===== config.mk =====
export PLATFORM = ihp-sg13g2
export DESIGN_NAME = seq_detector_param
export DESIGN_NICKNAME = d
export VERILOG_FILES = /design/src/rtl/seq_detector_param.sv
export SDC_FILE = /design/constraint.sdc
export NUM_CORES = 1
export LEC_CHECK = 0
export BUFFER_PORTS_ARGS = -buffer_cell sg13g2_buf_2
export CORE_AREA = 20 20 83 86
export CTS_BUF_LIST = sg13g2_buf_8
export CTS_CLUSTER_DIAMETER = 30
export CTS_CLUSTER_SIZE = 5
export DETAILED_ROUTE_END_ITERATION = 10
export DIE_AREA = 0 0 103 106
export GPL_TIMING_DRIVEN = 0
export PLACE_DENSITY = 0.58
export SLEW_MARGIN = 20
export SYNTH_ARGS = -nofsm -noshare
export SYNTH_HDL_FRONTEND = slang
export SYNTH_SLANG_ARGS = --single-unit

===== constraint.sdc =====
create_clock -name clk -period 1.4 [get_ports clk]
set_input_delay 0.21 -clock clk [delete_from_list [all_inputs] [get_ports clk]]
set_output_delay 0.21 -clock clk [all_outputs]
set_load 0.1 [all_outputs]

===== src/rtl/seq_detector_param.sv =====
// Parametrised Moore serial-pattern detector.
// Shifts qualified serial bits into a history register and flags each time the
// last PATTERN_W bits equal the runtime-loadable pattern. Matching can overlap
// or restart from scratch after each hit; a saturating counter tallies hits.
module seq_detector_param #(
  parameter int                   PATTERN_W       = 3,
  parameter logic [PATTERN_W-1:0] DEFAULT_PATTERN = 3'b110,
  parameter int                   CNT_W           = 8
) (
  input  logic                 clk,
  input  logic                 rst,
  input  logic                 in_bit,
  input  logic                 in_valid,
  input  logic                 overlap_en,
  input  logic                 pattern_load,
  input  logic [PATTERN_W-1:0] pattern_in,
  input  logic                 count_clr,
  output logic                 detected,
  output logic [CNT_W-1:0]     match_count,
  output logic                 count_sat
);

  // fill must be able to hold the value PATTERN_W itself
  localparam int                FILL_W    = $clog2(PATTERN_W + 1);
  localparam logic [FILL_W-1:0] FILL_FULL = FILL_W'(PATTERN_W);

  logic [PATTERN_W-1:0] pat;
  logic [PATTERN_W-1:0] hist;
  logic [PATTERN_W-1:0] hist_n;
  logic [FILL_W-1:0]    fill;
  logic [FILL_W-1:0]    fill_n;
  logic                 match;
  logic [CNT_W-1:0]     cnt_n;

  // Candidate history/fill for this sample, match decision and next counter value
  always_comb begin
    hist_n = {hist[PATTERN_W-2:0], in_bit};
    fill_n = (fill == FILL_FULL) ? FILL_FULL : fill + 1'b1;
    match  = in_valid && !pattern_load && (fill_n == FILL_FULL) && (hist_n == pat);

    cnt_n = match_count;
    if (count_clr) begin
      // a match landing in the same cycle as a clear is deliberately dropped
      cnt_n = '0;
    end else if (match && (match_count != {CNT_W{1'b1}})) begin
      cnt_n = match_count + 1'b1;
    end
  end

  // State registers: pattern, history, fill level, match flag and counter
  always_ff @(posedge clk) begin
    if (rst) begin
      pat         <= DEFAULT_PATTERN;
      hist        <= '0;
      fill        <= '0;
      detected    <= 1'b0;
      match_count <= '0;
      count_sat   <= 1'b0;
    end else begin
      match_count <= cnt_n;
      count_sat   <= &cnt_n;

      if (pattern_load) begin
        // new pattern: drop any partial history so stale bits cannot match
        pat      <= pattern_in;
        hist     <= '0;
        fill     <= '0;
        detected <= 1'b0;
      end else if (in_valid) begin
        hist     <= hist_n;
        detected <= match;
        // non-overlapping mode needs PATTERN_W fresh bits after a hit
        fill     <= (match && !overlap_en) ? '0 : fill_n;
      end else begin
        detected <= 1'b0;
      end
    end
  end

endmodule


==> flow_summary.ini <==
[floorplan]
core_area_sq_um = 3770
die_w_um = 103
die_h_um = 106
rows = 16
initial_core_util_pct = 40.7
die_area_sq_um = 10900
tap_cells = 0
ios = 20

[power]
pwr-share-comb_pct = 3.5
switching_power_mw = 0.167
seq_power_share_pct = 59.5
internal_power_mw = 0.949
vdd_drop_max_uv = 3090
total_power_mw = 1.12
leakagePower_nw = 119
power.density_nw_per_um2 = 568
pwr-share-clk_pct = 36.9
swShare_pct = 15.0

[timing]
clock_skew_ps = 2.05
drv_slew = 0
max_slew_margin_pct = 91.0
worstMarginPinSlew_ps = 225
fin_crit_ps = 1230
post-route-period-util_pct = 88.0
tns_ps = 0
drv_fanout = 0
rsz0062_at_grt = no
setup_viol = 0
hold_viol = 0
fmax_ghz = 0.811

[setup_path]
critPathMaxStageDelay_ps = 210
cp-end-kind = flip-flop
required_ps = 1400
critPathKind = flip-flop to flip-flop
worstPathCellList = nand3b_1 > nor4_2 > buf_1 > nand4_1 > a221oi_1
reg2reg_depth = 5
rr_endpoint = match_count[6]$_SDFF_PP0_
worst_ep_arrival_time_ps = 1230
start_kind = flip-flop
reg2reg_slack_ps = 170
r2r_start = fill[1]$_SDFFE_PP0P_
cpMaxStageDelayCell = buf_1
cp_max_fo = 8

[drt]
drt_pre_antenna_iters = 4
wire_per_inst_um = 21.0
vias = 664
wl_um = 2720
route.detailed.drc = 0
initialDrtViolationCount = 26
ant_nets = 0
avgViaCountPerCell = 5.15

[placed_design]
place_inst = 121
dp_hpwl_um = 2150
io_buffer_count = 19
place.gp.congestion = 0.507

[final_layout]
final_cells = 129
antenna_cells = 0
nNetsFinal = 138
drive_above_1_share_pct = 19.4
final_common_cell = buf_2
mostFrequentLayoutCells = buf_2, dfrbpq_1, tiehi
syn2layout_area_growth_pct = 28.0

[synth]
synth_seq_cells = 17
synth_ff_type = dfrbpq_1
yosys_warnings = 1
yosysSeqAreaShare_pct = 54.2
postSynthAreaPerCell_sq_um = 18.1
syn_inst = 85
synthTopCellsByArea = dfrbpq_1, mux2_1, nor2_1, a21oi_1, nor3_1
synth_area_sq_um = 1540
synth.distinct_cells = 23
netlist.top_cell.by_area = dfrbpq_1
synth_top_area_share_pct = 54.2

[cts]
cts.path.max_buffers = 2
cts_resized = 0
worstSkewPairLatency_ps = 140
clkSlewWorstSetupHoldPaths_ps = 30
cts_buffers = 5
tritoncts = built
htreeDepth = 2
clockRootBuffer = buf_8
hold_buffers = 0
cts_setup_buffers = 0
cts_sinks = 17

[global_route]
first_global_vias = 700
grt-ovfl-total = 0
antenna_found_initial = 0
grt.total_usage_pct = 3.86
grt_pass1_wl_um = 4420
grt_max_degree = 9

[job]
max_cap_violations = 0

[hold_path]
hold_depth = 2
min_from = rst
hold_class = input pin to flip-flop
min_to = pat[0]$_SDFFE_PP0P_

[outcome]
outcome = completed
==> state kept, by name, indices dropped and copies added (netlist names) <==
name         flops
detected         1
match_count      8
pat              3
fill             2
hist             2
count_sat        1
==> power groups by stage <==
| stage | combinational (mW) | sequential (mW) | clock (mW) |
|---|---|---|---|
| after CTS | 0.0394 | 0.665 | 0.420 |
| after global routing | 0.0446 | 0.665 | 0.438 |
| final | 0.0395 | 0.665 | 0.412 |
| after detailed placement | 0.0393 | 0.670 | 0 |
| after floorplan | 0.0233 | 0.669 | 0 |
| after global placement | 0.0381 | 0.670 | 0 |
==> how the worst max path moves through the flow <==
stage | start | to | slack (ps) | depth (start not counted)
after floorplan | match_count[4]$_SDFF_PP0_ | match_count[2]$_SDFF_PP0_ | 110 | 4
after global placement | pattern_load | match_count[6]$_SDFF_PP0_ | 50 | 5
after detailed placement | pattern_load | match_count[6]$_SDFF_PP0_ | 10 | 6
after CTS | fill[1]$_SDFFE_PP0P_ | match_count[6]$_SDFF_PP0_ | 150 | 5
after global routing | fill[1]$_SDFFE_PP0P_ | match_count[6]$_SDFF_PP0_ | 10 | 5
final | fill[1]$_SDFFE_PP0P_ | match_count[6]$_SDFF_PP0_ | 170 | 5
==> per-layer routing <==
layer   track usage (%)  wire (um)  up-vias
Metal3             5.69       1080       10
Metal4                0         42        0
Metal2             10.5       1590      266
Metal5                0          0        -
Metal1                -          -      388
==> cells in the mapped netlist (3+ instances only) <==
cell type / number
a21oi_1: 6
inv_1: 5
or2_1: 4
mux2_1: 6
nand2_1: 3
dfrbpq_1: 17
nand4_1: 3
nor3_1: 5
o21ai_1: 4
nor2_1: 9
and2_1: 4
xor2_1: 3
==> area by class of cell <==
type,count,area (sq um)
clock inverters,3,16.3
plain buffers,1,7.26
inverters,5,27.2
multi-input cells,61,662
repair buffers,20,180
clock buffers,5,118
tie cells,17,123
fillers,227,1810
flip-flops and latches,17,833
==> worst max-delay path, delay by kind of cell, from the launching register on <==
kind,cells,cell delay [ps]
and+or+nand+nor,3,500
buffers and inverters,1,210
DFF,1,200
AOI/OAI and AO/OA,1,170
==> stage by stage <==
step                hold slack, ps  setup WS (ps)  instance area [sq um]  util, %
floorplan                      263            110                   1650        -
global placement               300           46.1                   1830     48.4
detailed placement             301           12.9                   1830     48.6
CTS                            248            149                   1970     52.1
global route                   269           9.68                   1970     52.1
finish                         246            168                   1970     52.1
==> cells by family (layout without fill, tap and decap cells) <==
group                     Yosys count  in the layout  share of synthesized area (%)
and+or+nand+nor                    40             40                           25.4
AOI/OAI and AO/OA                  12             12                           7.79
buffers and inverters               6             34                           2.24
xor gates and xnor gates            3              3                           2.83
DFF                                17             17                           54.2
other                               1             17                          0.472
muxes                               6              6                           7.08
Note: power is estimated with default switching activity, not from simulation.
